`config.mk`:
```
export PLATFORM = asap7
export DESIGN_NAME = gcd_req_gen
export DESIGN_NICKNAME = d
export VERILOG_FILES = /design/src/rtl/gcd_req_gen_pkg.sv /design/src/rtl/gcd_lfsr32.sv /design/src/rtl/gcd_req_gen.sv
export SDC_FILE = /design/constraint.sdc
export NUM_CORES = 1
export LEC_CHECK = 0
export BUFFER_PORTS_ARGS = -buffer_cell BUFx3_ASAP7_75t_R
export CAP_MARGIN = 20
export CORE_MARGIN = 1
export CORE_UTILIZATION = 40
export CORNER = TC
export DETAILED_ROUTE_END_ITERATION = 8
export GPL_TIMING_DRIVEN = 0
export PLACE_DENSITY = 0.66
export REMOVE_ABC_BUFFERS = 1
export SYNTH_ARGS = -nofsm -noshare
export SYNTH_HDL_FRONTEND = slang
export SYNTH_SLANG_ARGS = --single-unit
```
`constraint.sdc`:
```
# times in ps, capacitances in fF
create_clock -name clk -period 730 [get_ports clk]
set_input_delay 73 -clock clk [delete_from_list [all_inputs] [get_ports clk]]
set_output_delay 73 -clock clk [all_outputs]
set_load 1 [all_outputs]
```
`src/rtl/gcd_req_gen_pkg.sv`:
```
// Shared definitions for the GCD request generator: FSM encoding, LFSR
// polynomial and the default operand magnitude mask.
package gcd_req_gen_pkg;

  typedef enum logic [1:0] {
    ST_IDLE  = 2'd0,
    ST_RUN   = 2'd1,
    ST_DRAIN = 2'd2,
    ST_DONE  = 2'd3
  } state_t;

  localparam logic [31:0] LFSR_POLY       = 32'h8020_0003;
  localparam logic [31:0] DEFAULT_OP_MASK = 32'h0000_FFFF;

  // Right-shifting Galois step: the bit shifted out selects the feedback XOR.
  function automatic logic [31:0] lfsr_step(input logic [31:0] s);
    return (s >> 1) ^ (s[0] ? LFSR_POLY : 32'h0);
  endfunction

  function automatic logic [31:0] swap_halves(input logic [31:0] s);
    return {s[15:0], s[31:16]};
  endfunction

endpackage

```
`src/rtl/gcd_lfsr32.sv`:
```
// 32-bit Galois LFSR with synchronous load and advance enables; a zero seed
// is replaced by 1 so the register can never lock up in the all-zero state.
module gcd_lfsr32
  import gcd_req_gen_pkg::*;
(
  input  logic        clk,
  input  logic        reset_n,
  input  logic        i_load,
  input  logic [31:0] i_seed,
  input  logic        i_adv,
  output logic [31:0] o_state
);

  logic [31:0] r_state;
  logic [31:0] w_seed_safe;

  assign w_seed_safe = (i_seed == 32'h0) ? 32'h1 : i_seed;

  always_ff @(posedge clk or negedge reset_n) begin
    if (!reset_n) begin
      r_state <= 32'h1;
    end else if (i_load) begin
      r_state <= w_seed_safe;
    end else if (i_adv) begin
      r_state <= lfsr_step(r_state);
    end
  end

  assign o_state = r_state;

endmodule

```
`src/rtl/gcd_req_gen.sv`:
```
// Traffic generator for the GCD unit: issues LFSR operand pairs under an
// outstanding-request cap, retires results and accumulates a checksum.
module gcd_req_gen
  import gcd_req_gen_pkg::*;
#(
  parameter int          W       = 32,
  parameter int          CNT_W   = 16,
  parameter int          MAX_OUT = 2,
  parameter logic [31:0] OP_MASK = DEFAULT_OP_MASK
) (
  input  logic             clk,
  input  logic             reset_n,
  input  logic             start,
  input  logic [CNT_W-1:0] num_reqs,
  input  logic [31:0]      seed,
  output logic             busy,
  output logic             done,
  output logic             operands_val,
  output logic [W-1:0]     operands_bits_A,
  output logic [W-1:0]     operands_bits_B,
  input  logic             operands_rdy,
  input  logic             result_val,
  input  logic [W-1:0]     result_bits_data,
  output logic             result_rdy,
  output logic [CNT_W-1:0] sent_count,
  output logic [CNT_W-1:0] recv_count,
  output logic [W-1:0]     checksum
);

  localparam int OUT_W = 8;
  localparam logic [OUT_W-1:0] MAX_OUT_C = OUT_W'(MAX_OUT);

  state_t           r_state;
  logic             r_busy;
  logic             r_done;
  logic [CNT_W-1:0] r_target;
  logic [CNT_W-1:0] r_sent;
  logic [CNT_W-1:0] r_recv;
  logic [OUT_W-1:0] r_outst;
  logic [W-1:0]     r_checksum;

  logic             w_start_ok;
  logic             w_load;
  logic             w_active;
  logic             w_op_val;
  logic             w_res_rdy;
  logic             w_op_fire;
  logic             w_res_fire;
  logic [CNT_W-1:0] w_sent_nxt;
  logic [CNT_W-1:0] w_recv_nxt;
  logic             w_sent_last;
  logic             w_recv_last;
  logic [31:0]      w_lfsr;
  logic [31:0]      w_mask_a;
  logic [31:0]      w_mask_b;

  assign w_start_ok = start && ((r_state == ST_IDLE) || (r_state == ST_DONE));
  assign w_load     = w_start_ok && (num_reqs != '0);
  assign w_active   = (r_state == ST_RUN) || (r_state == ST_DRAIN);

  // Issue qualification looks only at registered state so operands_val
  // never depends combinationally on operands_rdy.
  assign w_op_val   = (r_state == ST_RUN) && (r_sent < r_target) && (r_outst < MAX_OUT_C);
  assign w_res_rdy  = w_active && (r_outst != '0);
  assign w_op_fire  = w_op_val && operands_rdy;
  assign w_res_fire = w_res_rdy && result_val;

  assign w_sent_nxt  = r_sent + CNT_W'(w_op_fire);
  assign w_recv_nxt  = r_recv + CNT_W'(w_res_fire);
  assign w_sent_last = w_op_fire && (w_sent_nxt == r_target);
  assign w_recv_last = w_res_fire && (w_recv_nxt == r_target);

  gcd_lfsr32 u_lfsr (
    .clk     (clk),
    .reset_n (reset_n),
    .i_load  (w_load),
    .i_seed  (seed),
    .i_adv   (w_op_fire),
    .o_state (w_lfsr)
  );

  assign w_mask_a = w_lfsr & OP_MASK;
  assign w_mask_b = swap_halves(w_lfsr) & OP_MASK;

  // Operand buses read zero whenever no pair is offered, so reset leaves
  // every output at 0 even though the LFSR itself resets to 1.
  assign operands_val    = w_op_val;
  assign operands_bits_A = w_op_val ? w_mask_a[W-1:0] : '0;
  assign operands_bits_B = w_op_val ? w_mask_b[W-1:0] : '0;
  assign result_rdy      = w_res_rdy;

  always_ff @(posedge clk or negedge reset_n) begin
    if (!reset_n) begin
      r_state    <= ST_IDLE;
      r_busy     <= 1'b0;
      r_done     <= 1'b0;
      r_target   <= '0;
      r_sent     <= '0;
      r_recv     <= '0;
      r_outst    <= '0;
      r_checksum <= '0;
    end else begin
      case (r_state)
        ST_IDLE, ST_DONE: begin
          if (w_start_ok) begin
            r_target   <= num_reqs;
            r_sent     <= '0;
            r_recv     <= '0;
            r_outst    <= '0;
            r_checksum <= '0;
            if (num_reqs != '0) begin
              r_state <= ST_RUN;
              r_busy  <= 1'b1;
              r_done  <= 1'b0;
            end else begin
              r_state <= ST_DONE;
              r_busy  <= 1'b0;
              r_done  <= 1'b1;
            end
          end
        end
        ST_RUN, ST_DRAIN: begin
          r_sent <= w_sent_nxt;
          r_recv <= w_recv_nxt;
          if (w_res_fire) begin
            r_checksum <= r_checksum + result_bits_data;
          end
          // Simultaneous issue and retire leave the outstanding count alone.
          case ({w_op_fire, w_res_fire})
            2'b10:   r_outst <= r_outst + 1'b1;
            2'b01:   r_outst <= r_outst - 1'b1;
            default: r_outst <= r_outst;
          endcase
          if (w_recv_last && ((r_state == ST_DRAIN) || w_sent_last)) begin
            r_state <= ST_DONE;
            r_busy  <= 1'b0;
            r_done  <= 1'b1;
          end else if ((r_state == ST_RUN) && w_sent_last) begin
            r_state <= ST_DRAIN;
          end
        end
        default: begin
          r_state <= ST_IDLE;
          r_busy  <= 1'b0;
          r_done  <= 1'b0;
        end
      endcase
    end
  end

  assign busy       = r_busy;
  assign done       = r_done;
  assign sent_count = r_sent;
  assign recv_count = r_recv;
  assign checksum   = r_checksum;

endmodule
```
==> flow_summary.toml, run 1 <==
[status]
status = "finished, final reports clean"

[critical_path]
ff2ff_setup_slack_ps = 9
critPathRequiredTime_ps = 795
crit_arrival_ps = 786
crit_path_frequent_cell = "MAJx2"
critical_path_class = "flop to flop"
timing.rr.start = "checksum[0]"
cp_cell_sequence = "INVx1 -> AND2x2 -> MAJx2 -> MAJx2 -> MAJx2 -> MAJx2 -> MAJx2 -> MAJx2 -> FAx1 -> INVx1 -> FAx1 -> MAJx2 -> NOR2x1 -> OR3x1 -> AO21x1 -> AND4x1 -> OA21x2 -> OA211x2 -> OA21x2 -> OA31x2 -> AO21x1 -> XOR2x2 -> AND3x1 -> AO21x1"
crit_path_top_delay_cell = "DFFASRHQNx1"
worst_path_largest_cell_delay_ps = 59
cpLargestDelayFamily = "adder cells"
crit_path_end_kind = "flop"
startpoint_type = "flop"
r2r_end = "checksum[31]"
ff2ff_path_depth = 24
path_buf_inv = 2
critical_path.max_fanout = 3

[clocking]
cts_root_buf = "BUFx4"
insertion_delay_ps = 86
cts_tree = "built"
numCtsBuffers = 17
clockBufferDepth = 2
clk_pin_slew_ps = 15
htree_levels = 4
cts_sinks = 124

[placed_design]
dp_hpwl_um = 2410
io_buffers = 184
place_area_sq_um = 163
gp_congestion = 0.551
dp_worst_setup_slack_ps = -38.0

[floorplan]
fp.coreArea_sq_um = 342
ios = 217
std_cell_rows = 68
die_width_um = 20.7
die_h_um = 20.7
start_util_pct = 40.8
dieArea_sq_um = 428

[yosys]
async_reset_ff_share_pct = 100
ys_seq_area_share_pct = 33.7
synth_fa_ha_area_share_pct = 3.23
synth-seq-cells = 124
synth_comb_area_leader = "simple AND/OR/NAND/NOR gates"
synth.distinct_cells = 43
syn_inst = 1076
synth_compound_area_share_pct = 21.6
synthTopCellsByArea = "DFFASRHQNx1, AO21x1, XNOR2x2, AND3x1, NOR2x1"
synth_flop_cell = "DFFASRHQNx1"
syn_avg_cell_area_sq_um = 0.130
syn_area_sq_um = 140
ys_warn_count = 1
yosysTopAreaCell = "DFFASRHQNx1"
synth_simple_gate_area_share_pct = 23.3
synth_xor_area_share_pct = 10.1
synth_top_area_share_pct = 33.7

[pwr]
switching_share_pct = 38.6
p_leak_uw = 0.131
p_seq_share_pct = 28.1
clkPwrFrac_pct = 16.7
internal_power_uw = 854
power_frac_comb_pct = 55.2
pwr_density_cell_nw_per_um2 = 8230
vdd_drop_max_uv = 2310
power.net_switching_uw = 537

[detailed_routing]
wl_um = 3220
vias = 11000
drt_iter0_drc = 250
drc = 0
viasPerCell = 7.21
routedWlPerCell_um = 2.12
firstDrtPassIters = 4
final_antenna_net_count = 0

[layout]
drive_above_1_share_pct = 35.1
nNetsFinal = 1465
areaGrowthSynthToFinish_pct = 21.1
fin_area_sq_um = 169
n_antenna_cell = 0
final_util_pct = 49.4

[sta]
worst_slew_pin_slew_ps = 277
hold_viol_final = 0
max_freq_mhz = 1390
fin_worst_skew_ps = 5.50
fin_ws_ps = 8.95
slew-limit-headroom_pct = 13.5
setup_viol = 0
rsz0062_at_grt = "true"
maxSlewViolCount = 0
finalCriticalPeriod_ps = 721
period_share_pct = 98.8

[global_route]
grt_pass1_wl_um = 5030
grt_start_max_net_pins = 56
track_usage_pct = 9.01
first_global_vias = 10000
grt_overflow = 0

[min_path]
min_from = "seed[14]"
holdPathStages = 2
hold_path_end = "u_lfsr.o_state[14]"
hold_class = "input pin to flop"

[run]
cap_violations = 0
[logic make-up after synthesis]
family,count (synthesis)
simple gates,351
flops,124
xor+xnor,88
compound gates,280
other cells,2
fa+ha+maj,31
buf+inv,200
[worst register-to-register path: stages, from the launching register on]
cell and delay (ps):
DFFASRHQNx1 59, INVx1 14, AND2x2 23, MAJx2 30, MAJx2 31, MAJx2 29
MAJx2 30, MAJx2 29, MAJx2 29, FAx1 20, INVx1 22, FAx1 37
MAJx2 35, NOR2x1 13, OR3x1 31, AO21x1 28, AND4x1 21, OA21x2 26
OA211x2 35, OA21x2 30, OA31x2 30, AO21x1 25, XOR2x2 35, AND3x1 25
AO21x1 16
[stage by stage]
step / hold WS, ps / power, uW / instances / setup TNS [ps]
global route: 0.345 / 1450 / 1522 / -24.6
CTS: 2.94 / 1390 / 1518 / -1.53
finish: 6.56 / 1390 / 1522 / 0
detailed placement: 61.5 / 1160 / 1480 / -90.5
floorplan: 46.3 / 989 / 1153 / 0
global placement: 59.0 / 1140 / 1473 / -81.1
[per-layer routing]
metal  wire length, um  global-route usage, %  up-vias
M7                   0                      0        -
M6                   0                      0        0
M5                 101                   2.29        0
M4                 344                   3.25      117
M3                1540                   17.5      667
M2                1240                   21.1     6122
M1                   -                      -     4064
[cells in the mapped netlist, types with 2 or more instances]
library cell	instances
NAND2x1	60
NOR2x1	64
AO21x2	2
OR3x2	4
BUFx3	2
DFFASRHQNx1	124
OR3x1	33
XNOR2x1	3
INVx2	7
XNOR2x2	64
OA222x2	2
AND5x1	6
OR5x1	10
FAx1	6
OR2x2	26
AOI21x1	12
XOR2x2	21
AOI211x1	18
BUFx2	74
MAJx2	25
NOR3x1	4
AND5x2	2
OR4x1	15
OAI21x1	42
AND4x1	16
AO22x1	13
AND2x2	42
AO221x1	4
OA21x2	38
INVx1	115
AO32x1	5
AND3x1	67
AO21x1	127
OA211x2	14
[final cells by class]
type / instances / area [sq um]
Sequential cell: 124 / 47.0
Clock inverter: 2 / 0.160
Clock buffer: 29 / 5.34
Multi-Input combinational cell: 750 / 81.3
Tap cell: 136 / 3.97
Tie cell: 156 / 6.82
Inverter: 123 / 5.51
Timing Repair Buffer: 202 / 19.0
Fill cell: 1882 / 173
[cell usage in the layout, fill, tap and decap left out, drive strengths merged]
cell type    n
AND2        42
AND3        67
AND4        17
AND5         8
AO21       129
AO211        1
AO22        13
AO221        4
AO222        1
AO32         5
AOI21       12
AOI211      18
BUF        231
DFFASRHQN  124
FA           6
INV        125
MAJ         25
NAND2       60
NOR2        64
NOR3         4
OA21        38
OA211       14
OA222        2
OA31         1
OAI21       42
OR2         27
OR3         37
OR4         15
OR5         10
TIEHI      124
TIELO       32
XNOR2       67
XOR2        21
[timing repair]
item | in CTS | in global routing
endpoints found under the hold margin | 4 | 0
setup buffers | 6 | 4
resized for setup | 0 | 0
pin swaps | 7 | 5
endpoints found under the setup margin | 3 | 3
hold buffers | 1 | 0
[power groups by stage]
stage | clock (uW) | sequential (uW) | combinational (uW)
final | 232 | 391 | 768
after global routing | 242 | 398 | 806
after CTS | 234 | 391 | 768
after detailed placement | 0 | 394 | 761
after global placement | 0 | 394 | 747
after floorplan | 0 | 379 | 610
[flip-flops by register name, summed over array words and instances, names as in the netlist]
signal / count
recv_count: 16
r_outst: 8
u_lfsr.o_state: 32
checksum: 32
done: 1
r_target: 16
busy: 1
sent_count: 16
r_state: 2
[worst max-delay path by stage]
stage | to | startpoint | slack (ps) | depth (start not counted)
4_1_cts | checksum[31] | checksum[0] | -2 | 24
5_1_grt | checksum[31] | checksum[0] | -17 | 24
2_1_floorplan | checksum[31] | checksum[0] | 8 | 24
6_report | checksum[31] | checksum[0] | 9 | 24
3_5_place_dp | checksum[31] | result_bits_data[0] | -38 | 24
3_3_place_gp | checksum[31] | result_bits_data[0] | -35 | 24
No activity file was read; power rests on OpenSTA's default activity.
==> inputs of run 2 (changes only) <==
--- a/config.mk
+++ b/config.mk
@@ -5,6 +5,7 @@
 export SDC_FILE = /design/constraint.sdc
 export NUM_CORES = 1
 export LEC_CHECK = 0
+export ABC_AREA = 1
 export BUFFER_PORTS_ARGS = -buffer_cell BUFx3_ASAP7_75t_R
 export CAP_MARGIN = 20
 export CORE_MARGIN = 1
@@ -12,8 +13,9 @@
 export CORNER = TC
 export DETAILED_ROUTE_END_ITERATION = 8
 export GPL_TIMING_DRIVEN = 0
-export PLACE_DENSITY = 0.66
+export PLACE_DENSITY = 0.65
 export REMOVE_ABC_BUFFERS = 1
+export SLEW_MARGIN = 20
 export SYNTH_ARGS = -nofsm -noshare
 export SYNTH_HDL_FRONTEND = slang
 export SYNTH_SLANG_ARGS = --single-unit
==> flow_summary.toml, run 2 <==
[yosys]
synth_common_cells = "INVx1, DFFASRHQNx1, NOR2x1"
synth.most_common_cell = "INVx1"
syn_area_sq_um = 147
synth_flop_cell = "DFFASRHQNx1"
synth.distinct_cells = 47
synth-seq-cells = 124
syn_inst = 1178
async_reset_ff_share_pct = 100
syn_avg_cell_area_sq_um = 0.125
synthTopCellsByArea = "DFFASRHQNx1, NOR2x1, INVx1, NAND2x1, XOR2x2"
yosysTopAreaCell = "DFFASRHQNx1"
ys_warn_count = 1
ys_seq_area_share_pct = 31.9
synth_top_area_share_pct = 31.9

[clocking]
insertion_delay_ps = 86
cts_sinks = 124
clk_pin_slew_ps = 16
cts_tree = "built"
cts_root_buf = "BUFx4"
numCtsBuffers = 17
htree_levels = 4
clockBufferDepth = 2

[pwr]
vdd_drop_max_uv = 2730
pwr_density_cell_nw_per_um2 = 8120
p_leak_uw = 0.134

[global_route]
grt_start_max_net_pins = 45
grt_overflow = 0
first_global_vias = 10600
grt_pass1_wl_um = 5360
track_usage_pct = 9.24

[critical_path]
critical_path.max_fanout = 26
crit_path_top_delay_cell = "DFFASRHQNx1"
critical_path_class = "flop to flop"
cp_cell_sequence = "XNOR2x2 -> AOI21x1 -> NAND2x2 -> INVx3 -> NAND2x2 -> INVx1 -> FAx1 -> AOI21x1 -> OA211x2 -> INVx1 -> OA21x2 -> FAx1 -> AND2x2 -> AO21x1 -> XOR2x2 -> OAI22x1"
startpoint_type = "flop"
worst_path_largest_cell_delay_ps = 74
critPathRequiredTime_ps = 791
crit_arrival_ps = 741
crit_path_end_kind = "flop"

[floorplan]
dieArea_sq_um = 449
std_cell_rows = 70
die_width_um = 21.2
start_util_pct = 40.7
ios = 217
die_h_um = 21.2
fp.coreArea_sq_um = 361

[detailed_routing]
viasPerCell = 6.93
route.m3.wl_um = 1610
wl_m4_um = 336
wl_um = 3440
firstDrtPassIters = 4
routedWlPerCell_um = 2.11
vias = 11300
m2_length_um = 1400
final_antenna_net_count = 0
drt_iter0_drc = 210
drc = 0

[sta]
finalCriticalPeriod_ps = 680
slew-limit-headroom_pct = 34.7
fin_worst_skew_ps = 6.37
max_freq_mhz = 1470
setup_viol = 0
hold_viol_final = 0
rsz0062_at_grt = "false"
worst_slew_pin_slew_ps = 209
tns_ps = 0
maxSlewViolCount = 0
period_share_pct = 93.1

[placed_design]
gp_congestion = 0.572
dp_hpwl_um = 2610
io_buffers = 184

[layout]
register_area_sq_um = 47.0
drive_above_1_share_pct = 30.7
n_antenna_cell = 0
areaGrowthSynthToFinish_pct = 20.0
final_common_cell = "INVx1"
final_util_pct = 48.9
nNetsFinal = 1569
layout_common_cells = "INVx1, BUFx3, DFFASRHQNx1, TIEHIx1, NOR2x1"
fillerInstances = 1949
multi_input_area_sq_um = 85.4

[min_path]
hold_class = "input pin to flop"

[run]
cap_violations = 0

[status]
status = "finished, final reports clean"
[run 2: cell count changes after synthesis, sizes merged, moves of 29 or more]
| cell | previous run | this run |
|---|---|---|
| AO21 | 129 | 70 |
| NAND2 | 60 | 90 |
| XNOR2 | 67 | 28 |
| NOR2 | 64 | 121 |
| AND2 | 42 | 73 |
| INV | 123 | 209 |
| AO32 | 5 | 34 |
[run 2: where the power goes]
group	switching (uW)	internal [uW]
clock	88.0	139
combinational	464	392
sequential	76.0	275
[run 2: logic make-up (layout without fill, tap and decap cells)]
logic type                 after synthesis  count (layout)  share of synthesized area, %
and+or+nand+nor                        422             423                          28.1
other                                    2             156                        0.0595
DFF                                    124             124                          31.9
xor gates and xnor gates                70              70                          7.65
AOI/OAI and AO/OA                      269             269                          21.0
buffers and inverters                  281             439                          10.1
adders and majority gates               10              10                          1.19
[run 2: layout make-up]
type | count | area share [%]
clock inverter | 7 | 0.322
tie | 156 | 3.86
clock buffer | 25 | 2.73
multi-input combinational | 772 | 48.4
inverter | 209 | 5.32
tap | 140 | 2.31
timing repair buffer | 198 | 10.4
sequential | 124 | 26.6
[run 2: per-layer routing]
metal	up-vias	GRT usage, %	share of wire, %
M7	-	0	0
M6	0	0	0
M5	0	2.26	2.7
M4	134	3.10	9.8
M3	680	18.0	47
M2	6225	21.9	41
M1	4265	-	-
[run 2: timing repair]
action | 4_1_cts | 5_1_grt
gates resized for setup | 4 | 1
setup buffers | 0 | 4
hold endpoints to repair | 11 | 0
pin swaps | 1 | 0
gates cloned | 1 | 0
setup endpoints to repair | 4 | 1
hold buffers | 1 | 0
[run 2: path summary, 6_finish.rpt]
path / from / to / slack, ps / cells past startpoint
setup / recovery: r_state[0] / r_outst[7] / 50 / 16
hold / removal: num_reqs[0] / r_target[0] / 8 / 2
setup reg to reg: r_state[0] / r_outst[7] / 50 / 16
hold reg to reg: checksum[7] / checksum[7] / 55 / 1
max in group asynchronous: reset_n / r_target[10] / 568 / 4
min in group asynchronous: reset_n / checksum[12] / 8 / 2
[run 2: worst max-delay path, delay by kind of cell, from the launching register on]
family,cells,cell delay [ps]
adders and majority gates,2,63
xor gates and xnor gates,2,101
buffers and inverters,3,96
and+or+nand+nor,3,145
DFF,1,74
AOI/OAI and AO/OA,6,165
[run 2: per-stage QoR]
step                      total power [uW]  worst slack [ps]  hold slack, ps  cell area [sq um]  instances
final                                 1430              50.0            7.84                177       1631
after detailed placement              1210              -105            56.1                171       1593
after CTS                             1440              2.51            4.97                176       1627
after global placement                1190              -312            55.4                169       1584
after global routing                  1490              20.3            3.27                177       1631
after floorplan                       1020              -158            46.3                148       1260
==> inputs of run 3 (changes only) <==
--- a/config.mk
+++ b/config.mk
@@ -13,6 +13,7 @@
 export CORNER = TC
 export DETAILED_ROUTE_END_ITERATION = 8
 export GPL_TIMING_DRIVEN = 0
+export MAX_ROUTING_LAYER = M5
 export PLACE_DENSITY = 0.65
 export REMOVE_ABC_BUFFERS = 1
 export SLEW_MARGIN = 20
==> flow_summary.toml, run 3 (synthesis results as in run 2) <==
[placed_design]
gp_congestion = 0.612
dp_worst_setup_slack_ps = -106
dp_hpwl_um = 2610
io_buffers = 184

[clocking]
clockBufferDepth = 2
cts_sinks = 124
clk_pin_slew_ps = 15
cts_tree = "built"
numCtsBuffers = 17
cts_root_buf = "BUFx4"
insertion_delay_ps = 87
htree_levels = 4

[pwr]
power.net_switching_uw = 628
switching_share_pct = 43.8
power_uw = 1430
clkPwrFrac_pct = 15.8
p_seq_share_pct = 24.5
p_leak_uw = 0.134
internal_power_uw = 805
vdd_drop_max_uv = 2730
pwr_density_cell_nw_per_um2 = 8120
power_frac_comb_pct = 59.7

[critical_path]
ff2ff_path_depth = 16
critical_path.max_fanout = 26
r2r_end = "r_outst[7]"
startpoint_type = "flop"
crit_path_end_kind = "flop"
path_buf_inv = 3
crit_start = "r_state[0]"
cp.depth = 16
cpLargestDelayFamily = "compound AO/OA/AOI/OAI gates"
cp_cell_sequence = "XNOR2x2 -> AOI21x1 -> NAND2x2 -> INVx3 -> NAND2x2 -> INVx1 -> FAx1 -> AOI21x1 -> OA211x2 -> INVx1 -> OA21x2 -> FAx1 -> AND2x2 -> AO21x1 -> XOR2x2 -> OAI22x1"
endpoint = "r_outst[7]"
critical_path_class = "flop to flop"
worst_path_largest_cell_delay_ps = 74
critPathRequiredTime_ps = 792
crit_arrival_ps = 739
timing.rr.start = "r_state[0]"
ff2ff_setup_slack_ps = 53
crit_path_top_delay_cell = "DFFASRHQNx1"

[floorplan]
ios = 217
die_width_um = 21.2
start_util_pct = 40.7
std_cell_rows = 70
die_h_um = 21.2
fp.coreArea_sq_um = 361
dieArea_sq_um = 449

[sta]
fin_ws_ps = 53.1
fin_worst_skew_ps = 6.86
max_freq_mhz = 1480
hold_viol_final = 0
rsz0062_at_grt = "false"
worst_slew_pin_slew_ps = 209
tns_ps = 0
period_share_pct = 92.7
maxSlewViolCount = 0
hold_ws_ps = 6.00
finalCriticalPeriod_ps = 677
setup_viol = 0
slew-limit-headroom_pct = 34.6

[detailed_routing]
drc = 0
drt_iter0_drc = 216
viasPerCell = 6.91
wl_um = 3440
final_antenna_net_count = 0
firstDrtPassIters = 4
vias = 11300
routedWlPerCell_um = 2.11

[layout]
areaGrowthSynthToFinish_pct = 20.0
final_common_cell = "INVx1"
nNetsFinal = 1569
fillerInstances = 1949
n_antenna_cell = 0
final_util_pct = 48.9
drive_above_1_share_pct = 30.7
layout_common_cells = "INVx1, BUFx3, DFFASRHQNx1, TIEHIx1, NOR2x1"

[status]
status = "finished, final reports clean"

[global_route]
grt_pass1_wl_um = 5370
grt_overflow = 0
grt_start_max_net_pins = 45
first_global_vias = 10600
track_usage_pct = 12.0

[run]
cap_violations = 0

[min_path]
hold_class = "input pin to asynchronous set/reset pin"
-- run 3: cell counts in the layout (fill, tap and decap cells not counted) --
No cell type changed its count.
-- run 3: power groups by stage --
stage	sequential [uW]	combinational, uW	clock, uW
global placement	353	838	0
CTS	351	857	230
detailed placement	354	852	0
floorplan	345	678	0
finish	350	856	227
global route	356	901	236
-- run 3: per-layer routing --
layer	routed length, um	up-vias	GRT usage (%)	share of wire [%]
M1	-	4264	-	-
M2	1440	6232	22.3	42
M3	1610	650	18.0	47
M4	302	117	2.70	8.8
M5	88	0	2.17	2.6
M6	0	0	-	0
M7	0	-	-	0
-- run 3: worst min-delay path by stage --
stage / startpoint / endpoint / slack, ps / depth (start not counted)
after floorplan: reset_n / u_lfsr.o_state[0] / 46 / 0
after global placement: checksum[7] / checksum[7] / 55 / 1
after detailed placement: checksum[7] / checksum[7] / 56 / 1
after CTS: seed[5] / u_lfsr.o_state[5] / 5 / 2
after global routing: seed[5] / u_lfsr.o_state[5] / 3 / 2
final: reset_n / checksum[12] / 6 / 2
-- run 3: repair_timing --
| item | in CTS | in global routing |
|---|---|---|
| setup endpoints to repair | 4 | 1 |
| resized for setup | 4 | 1 |
| setup buffers | 0 | 4 |
| pin swaps | 1 | 0 |
| hold endpoints to repair | 11 | 0 |
| hold buffers | 1 | 0 |
| gates cloned | 1 | 0 |
-- run 3: layout make-up --
class                   count  area, sq um  share of cell area (%)
repair buffers            198         18.4                    10.4
flip-flops and latches    124         47.0                    26.6
well taps                 140         4.08                    2.31
multi-input cells         772         85.4                    48.4
clock inverters             7        0.569                   0.322
clock buffers              25         4.81                    2.73
inverters                 209         9.39                    5.32
tie cells                 156         6.82                    3.86
-- run 3: per-stage QoR --
step | cell area [sq um] | std cells
global placement | 169 | 1584
global route | 177 | 1631
finish | 177 | 1631
detailed placement | 171 | 1593
CTS | 176 | 1627
floorplan | 148 | 1260
